## src/rtl/mem_readout_scanner.sv

```systemverilog
// Sequential reader for the processor's parallel memory port: issues credit-limited
// reads, captures q after READ_LAT cycles and streams the words through a skid FIFO.
module mem_readout_scanner #(
    parameter int ADDR_W     = 24,
    parameter int DATA_W     = 16,
    parameter int CNT_W      = 16,
    parameter int READ_LAT   = 2,
    parameter int FIFO_DEPTH = 4
) (
    input  logic              clk,
    input  logic              rst,
    input  logic              start,
    input  logic [ADDR_W-1:0] base_addr,
    input  logic [CNT_W-1:0]  word_count,
    output logic [ADDR_W-1:0] parallelAddress,
    input  logic [DATA_W-1:0] q,
    output logic              m_valid,
    input  logic              m_ready,
    output logic [DATA_W-1:0] m_data,
    output logic              m_last,
    output logic              busy,
    output logic              done
);
    // One stage for the registered address plus READ_LAT stages of memory latency.
    localparam int PIPE_D = READ_LAT + 1;
    localparam int PTR_W  = $clog2(FIFO_DEPTH);
    localparam int FCNT_W = $clog2(FIFO_DEPTH + 1);
    localparam int OCC_W  = $clog2(FIFO_DEPTH + PIPE_D + 2);

    typedef enum logic [1:0] {
        IDLE,
        ISSUE,
        DRAIN,
        FINISH
    } state_t;

    state_t              state, stateNext;
    logic [ADDR_W-1:0]   nextAddr;
    logic [CNT_W-1:0]    remaining;
    logic [CNT_W-1:0]    wordLen;
    logic [CNT_W-1:0]    capCount;
    logic [PIPE_D-1:0]   pipeValid;

    logic [DATA_W-1:0]   fifoData [FIFO_DEPTH];
    logic [FIFO_DEPTH-1:0] fifoLast;
    logic [PTR_W-1:0]    rdPtr, wrPtr;
    logic [FCNT_W-1:0]   fifoCount;

    logic                issue, loadScan, push, pop, canIssue, captureLast;
    logic [ADDR_W-1:0]   issueAddr;
    logic [CNT_W-1:0]    scanRemaining;
    logic [OCC_W-1:0]    inflight;

    assign push        = pipeValid[PIPE_D-1];
    assign m_valid     = (fifoCount != '0);
    assign pop         = m_valid && m_ready;
    assign m_data      = m_valid ? fifoData[rdPtr] : '0;
    assign m_last      = m_valid && fifoLast[rdPtr];
    assign busy        = (state != IDLE);
    assign done        = (state == FINISH);
    assign captureLast = (capCount == wordLen - CNT_W'(1));

    always_comb begin
        inflight = '0;
        for (int i = 0; i < PIPE_D; i++) begin
            inflight = inflight + OCC_W'(pipeValid[i]);
        end
    end

    // A word popped this cycle frees its slot in time for a read issued now.
    assign canIssue = (OCC_W'(fifoCount) + inflight) < (OCC_W'(FIFO_DEPTH) + OCC_W'(pop));

    assign issueAddr     = (state == IDLE) ? base_addr : nextAddr;
    assign scanRemaining = loadScan ? word_count : remaining;

    always_comb begin
        // NOTE: every signal gets a default before the case so no path leaves it unassigned (no latch).
        stateNext = state;
        issue     = 1'b0;
        loadScan  = 1'b0;
        unique case (state)
            IDLE: begin
                if (start) begin
                    loadScan = 1'b1;
                    if (word_count == '0) begin
                        stateNext = FINISH;
                    end else begin
                        // The first read leaves with the start edge so its address shows in cycle 1.
                        issue     = 1'b1;
                        stateNext = (word_count == CNT_W'(1)) ? DRAIN : ISSUE;
                    end
                end
            end
            ISSUE: begin
                if (canIssue) begin
                    issue = 1'b1;
                    if (remaining == CNT_W'(1)) stateNext = DRAIN;
                end
            end
            DRAIN: begin
                if (pop && fifoLast[rdPtr]) stateNext = FINISH;
            end
            FINISH: stateNext = IDLE;
            default: stateNext = IDLE;
        endcase
    end

    always_ff @(posedge clk or posedge rst) begin
        // NOTE: state uses non-blocking assignments so every register samples pre-edge values.
        if (rst) begin
            state           <= IDLE;
            parallelAddress <= '0;
            nextAddr        <= '0;
            remaining       <= '0;
            wordLen         <= '0;
            capCount        <= '0;
            pipeValid       <= '0;
        end else begin
            state     <= stateNext;
            pipeValid <= {pipeValid[PIPE_D-2:0], issue};
            if (loadScan) begin
                wordLen  <= word_count;
                capCount <= '0;
            end else if (push) begin
                capCount <= capCount + CNT_W'(1);
            end
            if (issue) begin
                parallelAddress <= issueAddr;
                nextAddr        <= issueAddr + ADDR_W'(1);
                remaining       <= scanRemaining - CNT_W'(1);
            end
        end
    end

    always_ff @(posedge clk or posedge rst) begin
        if (rst) begin
            rdPtr     <= '0;
            wrPtr     <= '0;
            fifoCount <= '0;
        end else begin
            if (push) wrPtr <= wrPtr + PTR_W'(1);
            if (pop)  rdPtr <= rdPtr + PTR_W'(1);
            unique case ({push, pop})
                2'b10:   fifoCount <= fifoCount + FCNT_W'(1);
                2'b01:   fifoCount <= fifoCount - FCNT_W'(1);
                default: fifoCount <= fifoCount;
            endcase
        end
    end

    // NOTE: storage is left unreset; outputs are masked by m_valid, so stale entries are never seen.
    always_ff @(posedge clk) begin
        if (push) begin
            fifoData[wrPtr] <= q;
            fifoLast[wrPtr] <= captureLast;
        end
    end

endmodule

```

## config.mk

```make
export PLATFORM = ihp-sg13g2
export DESIGN_NAME = mem_readout_scanner
export DESIGN_NICKNAME = d
export VERILOG_FILES = /design/src/rtl/mem_readout_scanner.sv
export SDC_FILE = /design/constraint.sdc
export NUM_CORES = 1
export LEC_CHECK = 0
export ABC_AREA = 0
export BUFFER_PORTS_ARGS = -buffer_cell sg13g2_buf_2
export CORE_UTILIZATION = 35
export DETAILED_ROUTE_END_ITERATION = 6
export PLACE_DENSITY_LB_ADDON = 0.15
export SYNTH_ARGS = -nofsm -noshare
export SYNTH_HDL_FRONTEND = slang
export SYNTH_SLANG_ARGS = --single-unit
```

## constraint.sdc

```tcl
create_clock -name clk -period 2.73 [get_ports clk]
set_input_delay 0.4095 -clock clk [delete_from_list [all_inputs] [get_ports clk]]
set_output_delay 0.4095 -clock clk [all_outputs]
set_load 0.01 [all_outputs]
```

==> results of run 1 <==
## worst max path at each step
stage	to	slack, ns	cells after the start
2_1_floorplan	capCount[0]$_DFFE_PP0P_	0.26	1
3_3_place_gp	parallelAddress[7]$_DFFE_PP0P_	0.45	8
3_5_place_dp	parallelAddress[8]$_DFFE_PP0P_	0.39	8
4_1_cts	nextAddr[21]$_DFFE_PP0P_	0.63	8
5_1_grt	nextAddr[21]$_DFFE_PP0P_	0.43	8
6_report	nextAddr[21]$_DFFE_PP0P_	0.62	8
## worst max-delay path, stage by stage, from the launching register on
cell and delay (ns):
sg13g2_dfrbpq_1 0.21, sg13g2_nor2_2 0.18, sg13g2_buf_1 0.21, sg13g2_mux2_1 0.24, sg13g2_nand4_1 0.33, sg13g2_buf_1 0.20, sg13g2_nor4_1 0.31, sg13g2_mux2_1 0.23
sg13g2_a22oi_1 0.07
## cell families (layout without fill, tap and decap cells)
kind of cell              count (synthesis)  count (layout)  share of synthesized area (%)
and+or+nand+nor                         359             359                          17.27
AOI/OAI and AO/OA                       185             185                          9.959
DFF                                     176             176                          47.20
muxes                                   146             146                          16.39
buffers and inverters                   122             309                          5.562
xor gates and xnor gates                 45              45                          3.576
other                                     1              68                        0.03973
## state kept, by name (all words and copies together) (netlist names), 4 cells and up
register,count
nextAddr,24
wordLen,16
fifoLast,4
remaining,16
parallelAddress,24
capCount,16
fifoData,64
## per-stage QoR
step                power [µW]  utilization, %  cell area, µm²  std cells
floorplan                 8882               -           18750       1101
detailed placement        9969           37.98           19640       1223
finish                   12510           41.05           21230       1288
global route             13260           41.05           21230       1288
CTS                      12640           41.05           21230       1288
global placement          9934           37.98           19640       1223
## routing by layer
metal   track usage (%)  up-vias
Metal5                0        -
Metal1                -     4195
Metal2            14.91     3578
Metal4                0        0
Metal3            11.95       43
## report_power, final
part	switching, µW	internal (µW)
combinational	2050	2130
sequential	569	5150
clock	858	1760
total	3480	9030
## cell type report
class	count	area share, %
flip-flops and latches	176	40.62
repair buffers	198	7.718
multi-input cells	735	40.62
inverters	46	1.231
clock inverters	16	0.4103
tie cells	68	2.325
clock buffers	49	7.085
## cells in the final DEF, fill, tap and decap left out, types with 23 or more instances in the layout
master and instances:
sg13g2_a21oi_1 62, sg13g2_and2_1 26, sg13g2_buf_1 87, sg13g2_buf_2 111, sg13g2_buf_8 33, sg13g2_dfrbpq_1 176
sg13g2_inv_1 60, sg13g2_mux2_1 126, sg13g2_nand2_1 85, sg13g2_nand3_1 24, sg13g2_nand4_1 23, sg13g2_nor2_1 88
sg13g2_nor2b_1 27, sg13g2_nor3_1 29, sg13g2_o21ai_1 81, sg13g2_tiehi 68, sg13g2_xnor2_1 26
==> reports/qor_table.md, run 1 <==
| Group | Parameter | This run |
|---|---|---|
| synthesis | Cell count after synthesis | 1034 |
| grt | Pin count of the biggest net entering global routing | 17 |
| pwr | Maximum vdd drop | 6.114 mV |
| detailed routing | Via count normalized by instance count | 6.068 |
| synthesis | Most common library cells after synthesis | sg13g2_dfrbpq_1, sg13g2_mux2_1, sg13g2_nor2_1 |
| synthesis | Number of warning messages in the yosys log | 1 |
| final layout | Area occupied by multi-input gates | 8622 µm² |
| place | Worst slack at placement | 0.3897 ns |
| critical path | Worst setup slack for register-to-register paths | 0.62 ns |
| timing | Final worst-path setup slack | 0.6201 ns |
| clock tree | Post-CTS sizing | 0 |
| clock tree | CTS tree | built |
| clock tree | Register clock-pin slew on the reported worst setup and hold paths | 0.03 ns |
| detailed routing | Routed wire length | 35140 µm |
| pwr | Power per unit of standard cell area | 589.3 nW/µm² |
| timing | Post-Route Hold Slack | 0.2348 ns |
| place | Half-perimeter wire length of the detailed placement result | 26980 µm |
| detailed routing | Via count of the routed design | 7816 |
| floorplanning | Boundary Pins | 104 |
| timing | Time the final worst path needs with I/O delays and setup | 2.110 ns |
| clock tree | Postcts setup bufs | 0 |
| clock tree | CTS Root Buffer Type | sg13g2_buf_8 |
| synthesis | Number of synthesized register bits | 176 |
| detailed routing | Sum of routed wire segments on Metal2 | 17840 µm |
| detailed routing | Length of routed Metal4 wiring | 218 µm |
| timing | Number of endpoints failing setup at the final stage | 0 |
| final layout | Area delta synth->final | 16.21% |
| critical path | Start-to-end type of the worst setup path | flop to flop |
| grt | Initial antenna violation count | 0 |
| detailed routing | DR iter-0 viols | 270 |
| floorplanning | Initial core utilization | 35.33% |
| floorplanning | Die X | 263.5 µm |
| critical path | Launch instance of the worst register-to-register path | state[1]$_DFFE_PP0P_ |
| critical path | Startpoint Class | flop |
| grt | Remaining global-route overflow | 0 |
| grt | Vias in the first global route | 8383 |
| place | Count of buffers from port buffering | 103 |
| timing | Worst clock skew on the final layout | 0.01724 ns |
| clock tree | Clk sinks | 176 |
| critical path | Largest fanout on the critical path | 7 |
| grt | Global-route total usage across every layer | 6.661% |
| run | Max capacitance violation total | 0 |
| clock tree | Clk Latency, worst-skew pair | 0.38 ns |
| hold path | Hold depth | 3 |
| clock tree | Total CTS buffers | 49 |
| floorplanning | Floorplan core area | 51710 µm² |
| place | Gpl congestion | 0.5185 |
| hold path | Worst hold start | word_count[13] |
| synthesis | Top post-synthesis cells by area | sg13g2_dfrbpq_1, sg13g2_mux2_1, sg13g2_o21ai_1 |
| final layout | Layout fillers | 3164 |
| clock tree | Buffer levels on the longest clock path | 3 |
| timing | Hold Vio Cnt, Final | 0 |
| critical path | Launching element of the worst setup path | state[1]$_DFFE_PP0P_ |
| clock tree | Post-cts hold buffer count | 0 |
| hold path | Hold-critical path endpoint | wordLen[13]$_DFFE_PP0P_ |
| synthesis | Mapped cell area | 18270 µm² |
| final layout | Fraction of layout cells with a size suffix above 1 | 13.43% |
| synthesis | Most frequently used cell type in the post-synthesis netlist | sg13g2_dfrbpq_1 |
| floorplanning | Site row count | 60 |
| timing | Unrepaired setup endpoints after global routing | false |
| synthesis | Area fraction of the dominant cell type after synthesis | 47.20% |
| synthesis | Number of distinct library cells after synthesis | 37 |
| hold path | HP Class | primary input to flop |
| detailed routing | Wire length on Metal3 | 17080 µm |
| final layout | Antenna Diode Count | 0 |
| floorplanning | Number of well taps | 0 |
| synthesis | Cell accounting for the most synthesized area | sg13g2_dfrbpq_1 |
| pwr | LEAKAGE | 2.025 µW |
| timing | Max_slew headroom | 78.19% |
| critical path | Critical R2R Capture | nextAddr[21]$_DFFE_PP0P_ |
| final layout | Number of nets in the layout | 1334 |
| detailed routing | Iteration count of the initial detailed-routing pass | 4 |
| critical path | Number of cells on the worst reg-to-reg path | 8 |
| timing | Transition time at the pin with the least slew margin | 0.5468 ns |
| clock tree | H-tree depth | 5 |
| floorplanning | Area of the die | 69410 µm² |
| synthesis | Post-Syn Area per Cell | 17.67 µm² |
| timing | Maximum clock rate | 474.0 MHz |
| final layout | Register Area | 8622 µm² |
| detailed routing | Remaining DRCs | 0 |
| status | Outcome | complete, but fails checks |
| synthesis | Predominant post-synthesis flop cell | sg13g2_dfrbpq_1 |
| detailed routing | Average wire per cell in the routed design | 27.28 µm |
| critical path | WP data required | 2.97 ns |
| floorplanning | Height of the chip | 263.5 µm |
| critical path | Endpoint class of the critical path | flop |
| timing | Final period utilization | 77.28% |
| synthesis | Part of the Yosys area used for sequential elements | 47.20% |
| timing | Final-report max-slew violation count | 0 |
| detailed routing | Antenna-violating nets left | 0 |
| timing | Max-fanout violation count | 1 |
| detailed routing | Highest signal layer in the routed design | Metal4 |
| status | Violations in the final reports | max-fanout violations |
| grt | First-pass GRT wire length | 55010 µm |
| timing | Setup TNS Final | 0 ns |
| critical path | Critical path data arrival time | 2.35 ns |
(Power assumes the default switching activity.)
==> run 2: changes to the inputs <==
Settings changed: ABC_AREA 0 to 1.
Clock period 2.73 ns to 1.89 ns, I/O delays scaled along.
==> reports/qor_table.md, run 2 <==
| Group | Parameter | This run | vs previous |
|---|---|---|---|
| status | Outcome | complete, but fails checks |  |
| status | Violations in the final reports | max-fanout violations, negative setup slack |  |
| detailed routing | Remaining DRCs | 0 | unchanged |
| detailed routing | Average wire per cell in the routed design | 21.99 µm | -19% |
| grt | Vias in the first global route | 8157 | -2.7% |
| place | Count of buffers from port buffering | 103 | unchanged |
| critical path | Startpoint Class | flop |  |
| synthesis | Predominant post-synthesis flop cell | sg13g2_dfrbpq_1 |  |
| pwr | Maximum vdd drop | 9.246 mV | +51% |
| pwr | Combinational cell fraction of total power | 31.5% | -1.9 points |
| synthesis | Post-Syn Area per Cell | 15.06 µm² | -15% |
| timing | Final-report max-slew violation count | 0 | unchanged |
| timing | Worst clock skew on the final layout | 0.004984 ns | -0.01226 ns |
| grt | Remaining global-route overflow | 0 | unchanged |
| critical path | Endpoint class of the critical path | flop |  |
| detailed routing | Antenna-violating nets left | 0 | unchanged |
| pwr | PnR Total Power | 16920 µW | +35% |
| floorplanning | Height of the chip | 251.1 µm | -4.7% |
| synthesis | Number of synthesized register bits | 176 | unchanged |
| synthesis | Number of warning messages in the yosys log | 1 | unchanged |
| timing | Hold Vio Cnt, Final | 0 | unchanged |
| timing | Unrepaired setup endpoints after global routing | true |  |
| final layout | Post-layout util | 44.57% | +3.5 points |
| synthesis | Most common library cells after synthesis | sg13g2_dfrbpq_1, sg13g2_nor2_1, sg13g2_a21oi_1, sg13g2_inv_1, sg13g2_o21ai_1 |  |
| pwr | Net switching share of the total power | 28.33% | +0.52 points |
| pwr | LEAKAGE | 1.675 µW | -17% |
| hold path | Hold-critical path endpoint | wordLen[6]$_DFFE_PP0P_ |  |
| synthesis | Most frequently used cell type in the post-synthesis netlist | sg13g2_dfrbpq_1 |  |
| clock tree | CTS Root Buffer Type | sg13g2_buf_8 |  |
| critical path | WP data required | 2.15 ns | -0.82 ns |
| hold path | HP Class | primary input to flop |  |
| place | Half-perimeter wire length of the detailed placement result | 24200 µm | -10% |
| timing | Transition time at the pin with the least slew margin | 0.3957 ns | -0.1511 ns |
| critical path | Critical path data arrival time | 2.18 ns | -0.17 ns |
| synthesis | Cell count after synthesis | 1085 | +4.9% |
| timing | Final period utilization | 101.7% | +24 points |
| final layout | Post-route design area | 20330 µm² | -4.2% |
| critical path | Critical R2R Capture | nextAddr[21]$_DFFE_PP0P_ |  |
| final layout | Registers with the most flip-flops | fifoData: 64 flops, nextAddr: 24 flops, parallelAddress: 24 flops |  |
| clock tree | H-tree depth | 5 | unchanged |
| clock tree | CTS tree | built |  |
| critical path | Largest fanout on the critical path | 8 | +1 |
| hold path | Worst hold start | word_count[6] |  |
| timing | Max_slew headroom | 84.22% | +6.0 points |
| clock tree | Clk sinks | 176 | unchanged |
| clock tree | Total CTS buffers | 49 | unchanged |
| grt | Global-route total usage across every layer | 6.780% | +0.12 points |
| final layout | Largest Register | fifoData |  |
| pwr | Share of power burned in registers | 46.0% | +0.3 points |
| detailed routing | Routed wire length | 31550 µm | -10% |
| synthesis | Top post-synthesis cells by area | sg13g2_dfrbpq_1, sg13g2_a21oi_1, sg13g2_nor2_1 |  |
| detailed routing | Iteration count of the initial detailed-routing pass | 4 | unchanged |
| final layout | Layout fillers | 2845 | -10% |
| synthesis | Part of the Yosys area used for sequential elements | 52.77% | +5.6 points |
| timing | Maximum clock rate | 520.5 MHz | +9.8% |
| grt | First-pass GRT wire length | 50410 µm | -8.4% |
| detailed routing | Sum of routed wire segments on Metal2 | 16360 µm | -8.3% |
| detailed routing | Highest signal layer in the routed design | Metal4 |  |
| timing | Number of endpoints failing setup at the final stage | 2 | +2 |
| timing | Time the final worst path needs with I/O delays and setup | 1.921 ns | -0.1885 ns |
| clock tree | Register clock-pin slew on the reported worst setup and hold paths | 0.03 ns | about the same |
| final layout | Leading cell type in the layout, fill and taps excluded | sg13g2_dfrbpq_1 |  |
| hold path | Hold depth | 3 | unchanged |
| clock tree | Buffer levels on the longest clock path | 3 | unchanged |
| final layout | Area delta synth->final | 24.44% |  |
| place | Gpl congestion | 0.5074 | -2.1% |
| timing | Max-fanout violation count | 1 | unchanged |
| floorplanning | Area of the die | 63030 µm² | -9.2% |
| floorplanning | Initial core utilization | 35.81% | +0.49 points |
| floorplanning | Site row count | 56 | -6.7% |
| synthesis | Mapped cell area | 16340 µm² | -11% |
| floorplanning | Boundary Pins | 104 | unchanged |
| final layout | Flip-flop count of the largest register after layout | 64 | unchanged |
| place | Worst slack at placement | -0.02677 ns | -0.4164 ns |
| timing | Final worst-path setup slack | -0.03138 ns | -0.6515 ns |
| critical path | Number of cells on the worst reg-to-reg path | 14 | +6 |
| run | Max capacitance violation total | 0 | unchanged |
| final layout | Number of nets in the layout | 1481 | +11% |
| timing | Post-Route Hold Slack | 0.1206 ns | -0.1142 ns |
| pwr | Power per unit of standard cell area | 832.2 nW/µm² | +41% |
| synthesis | Area fraction of the dominant cell type after synthesis | 52.77% | +5.6 points |
| critical path | Worst setup slack for register-to-register paths | -0.03 ns | -0.65 ns |
| final layout | Antenna Diode Count | 0 | unchanged |
| final layout | Fraction of layout cells with a size suffix above 1 | 15.75% | +2.3 points |
| detailed routing | Length of routed Metal4 wiring | 195 µm | -11% |
| pwr | Internal power | 12120 µW | +34% |
| detailed routing | Wire length on Metal3 | 15000 µm | -12% |
| final layout | Commonest cells after routing, fill and taps aside | sg13g2_dfrbpq_1, sg13g2_inv_1, sg13g2_buf_1, sg13g2_nor2_1, sg13g2_a21oi_1 |  |
| floorplanning | Floorplan core area | 45620 µm² | -12% |
| pwr | Part of the power in the clock network | 22.5% | +1.6 points |
| critical path | Launch instance of the worst register-to-register path | state[1]$_DFFE_PP0P_ |  |
| floorplanning | Die X | 251.1 µm | -4.7% |
| synthesis | Cell accounting for the most synthesized area | sg13g2_dfrbpq_1 |  |
| pwr | Power dissipated by switching net loads | 4793 µW | +38% |
| place | Post-place instance area | 18560 µm² | -5.5% |
| detailed routing | Via count normalized by instance count | 5.310 | -12% |
| grt | Initial antenna violation count | 0 | unchanged |
| critical path | Start-to-end type of the worst setup path | flop to flop |  |
| floorplanning | Number of well taps | 0 | unchanged |
| clock tree | Clk Latency, worst-skew pair | 0.37 ns | about the same |
| detailed routing | DR iter-0 viols | 242 | -10% |
| grt | Pin count of the biggest net entering global routing | 17 | unchanged |
| synthesis | Number of distinct library cells after synthesis | 30 | -19% |
| detailed routing | Via count of the routed design | 7620 | -2.5% |
[run 2: critical path, cell delays in order (launching register included)]
cell             delay, ns
sg13g2_dfrbpq_2       0.18
sg13g2_nor2_2         0.15
sg13g2_buf_4          0.16
sg13g2_buf_1          0.12
sg13g2_buf_1          0.16
sg13g2_buf_1          0.18
sg13g2_a21oi_1        0.11
sg13g2_inv_1          0.09
sg13g2_nand4_1        0.11
sg13g2_buf_2          0.11
sg13g2_nor3_2         0.13
sg13g2_buf_1          0.11
sg13g2_nand2b_1       0.08
sg13g2_nand3_1        0.08
sg13g2_nand2_1        0.04
[run 2: cell type report]
type,instances,area [µm²],area share [%]
sequential,176,8629,42.44
multi-input combinational,719,6574,32.33
timing repair buffer,270,2288,11.25
clock buffer,49,1504,7.398
inverter,137,756.6,3.721
tie,68,493.5,2.427
clock inverter,16,87.09,0.4283
[run 2: cells by family after synthesis]
| group | synth area share [%] |
|---|---|
| AND/OR/NAND/NOR | 20.93 |
| other | 0.04442 |
| flip-flops | 52.77 |
| buffers and inverters | 7.440 |
| XOR/XNOR | 3.554 |
| AO/OA/AOI/OAI | 15.15 |
| multiplexers | 0.1111 |
[run 2: worst max path at each step]
| stage | startpoint | end | slack [ns] | cells after the start |
|---|---|---|---|---|
| after floorplan | wordLen[1]$_DFFE_PP0P_ | fifoLast[1]$_DFFE_PP_ | 0.008 | 14 |
| after global placement | state[0]$_DFFE_PP0P_ | nextAddr[22]$_DFFE_PP0P_ | -0.02 | 14 |
| after detailed placement | state[0]$_DFFE_PP0P_ | nextAddr[23]$_DFFE_PP0P_ | -0.03 | 14 |
| after CTS | state[1]$_DFFE_PP0P_ | nextAddr[23]$_DFFE_PP0P_ | -0.009 | 13 |
| after global routing | state[1]$_DFFE_PP0P_ | nextAddr[21]$_DFFE_PP0P_ | -0.24 | 15 |
| final | state[1]$_DFFE_PP0P_ | nextAddr[21]$_DFFE_PP0P_ | -0.03 | 14 |
[run 2: through the flow]
stage                       TNS, ns  cells
after global placement     -0.02000   1362
final                      -0.04468   1435
after CTS                 -0.009483   1428
after global routing         -2.413   1435
after detailed placement   -0.03508   1362
after floorplan                   0   1152
[run 2: power by group through the flow]
stage          registers [µW]  clock network [µW]  logic, µW
4_1_cts                  7790                3890       5350
6_report                 7780                3810       5340
2_1_floorplan            7740                   0       3480
5_1_grt                  7900                4060       6110
3_5_place_dp             7820                   0       5290
3_3_place_gp             7810                   0       5270
[run 2: repair_timing]
action | in CTS | in global routing
setup buffers | 1 | 7
resized for setup | 3 | 30
setup endpoints to repair | 4 | 56
pin swaps | 3 | 10
hold buffers | 0 | 0
[run 2: metal layers]
metal / up-vias / GRT usage [%]
Metal5: - / 0
Metal4: 0 / 0
Metal3: 43 / 11.94
Metal2: 3293 / 15.47
Metal1: 4284 / -
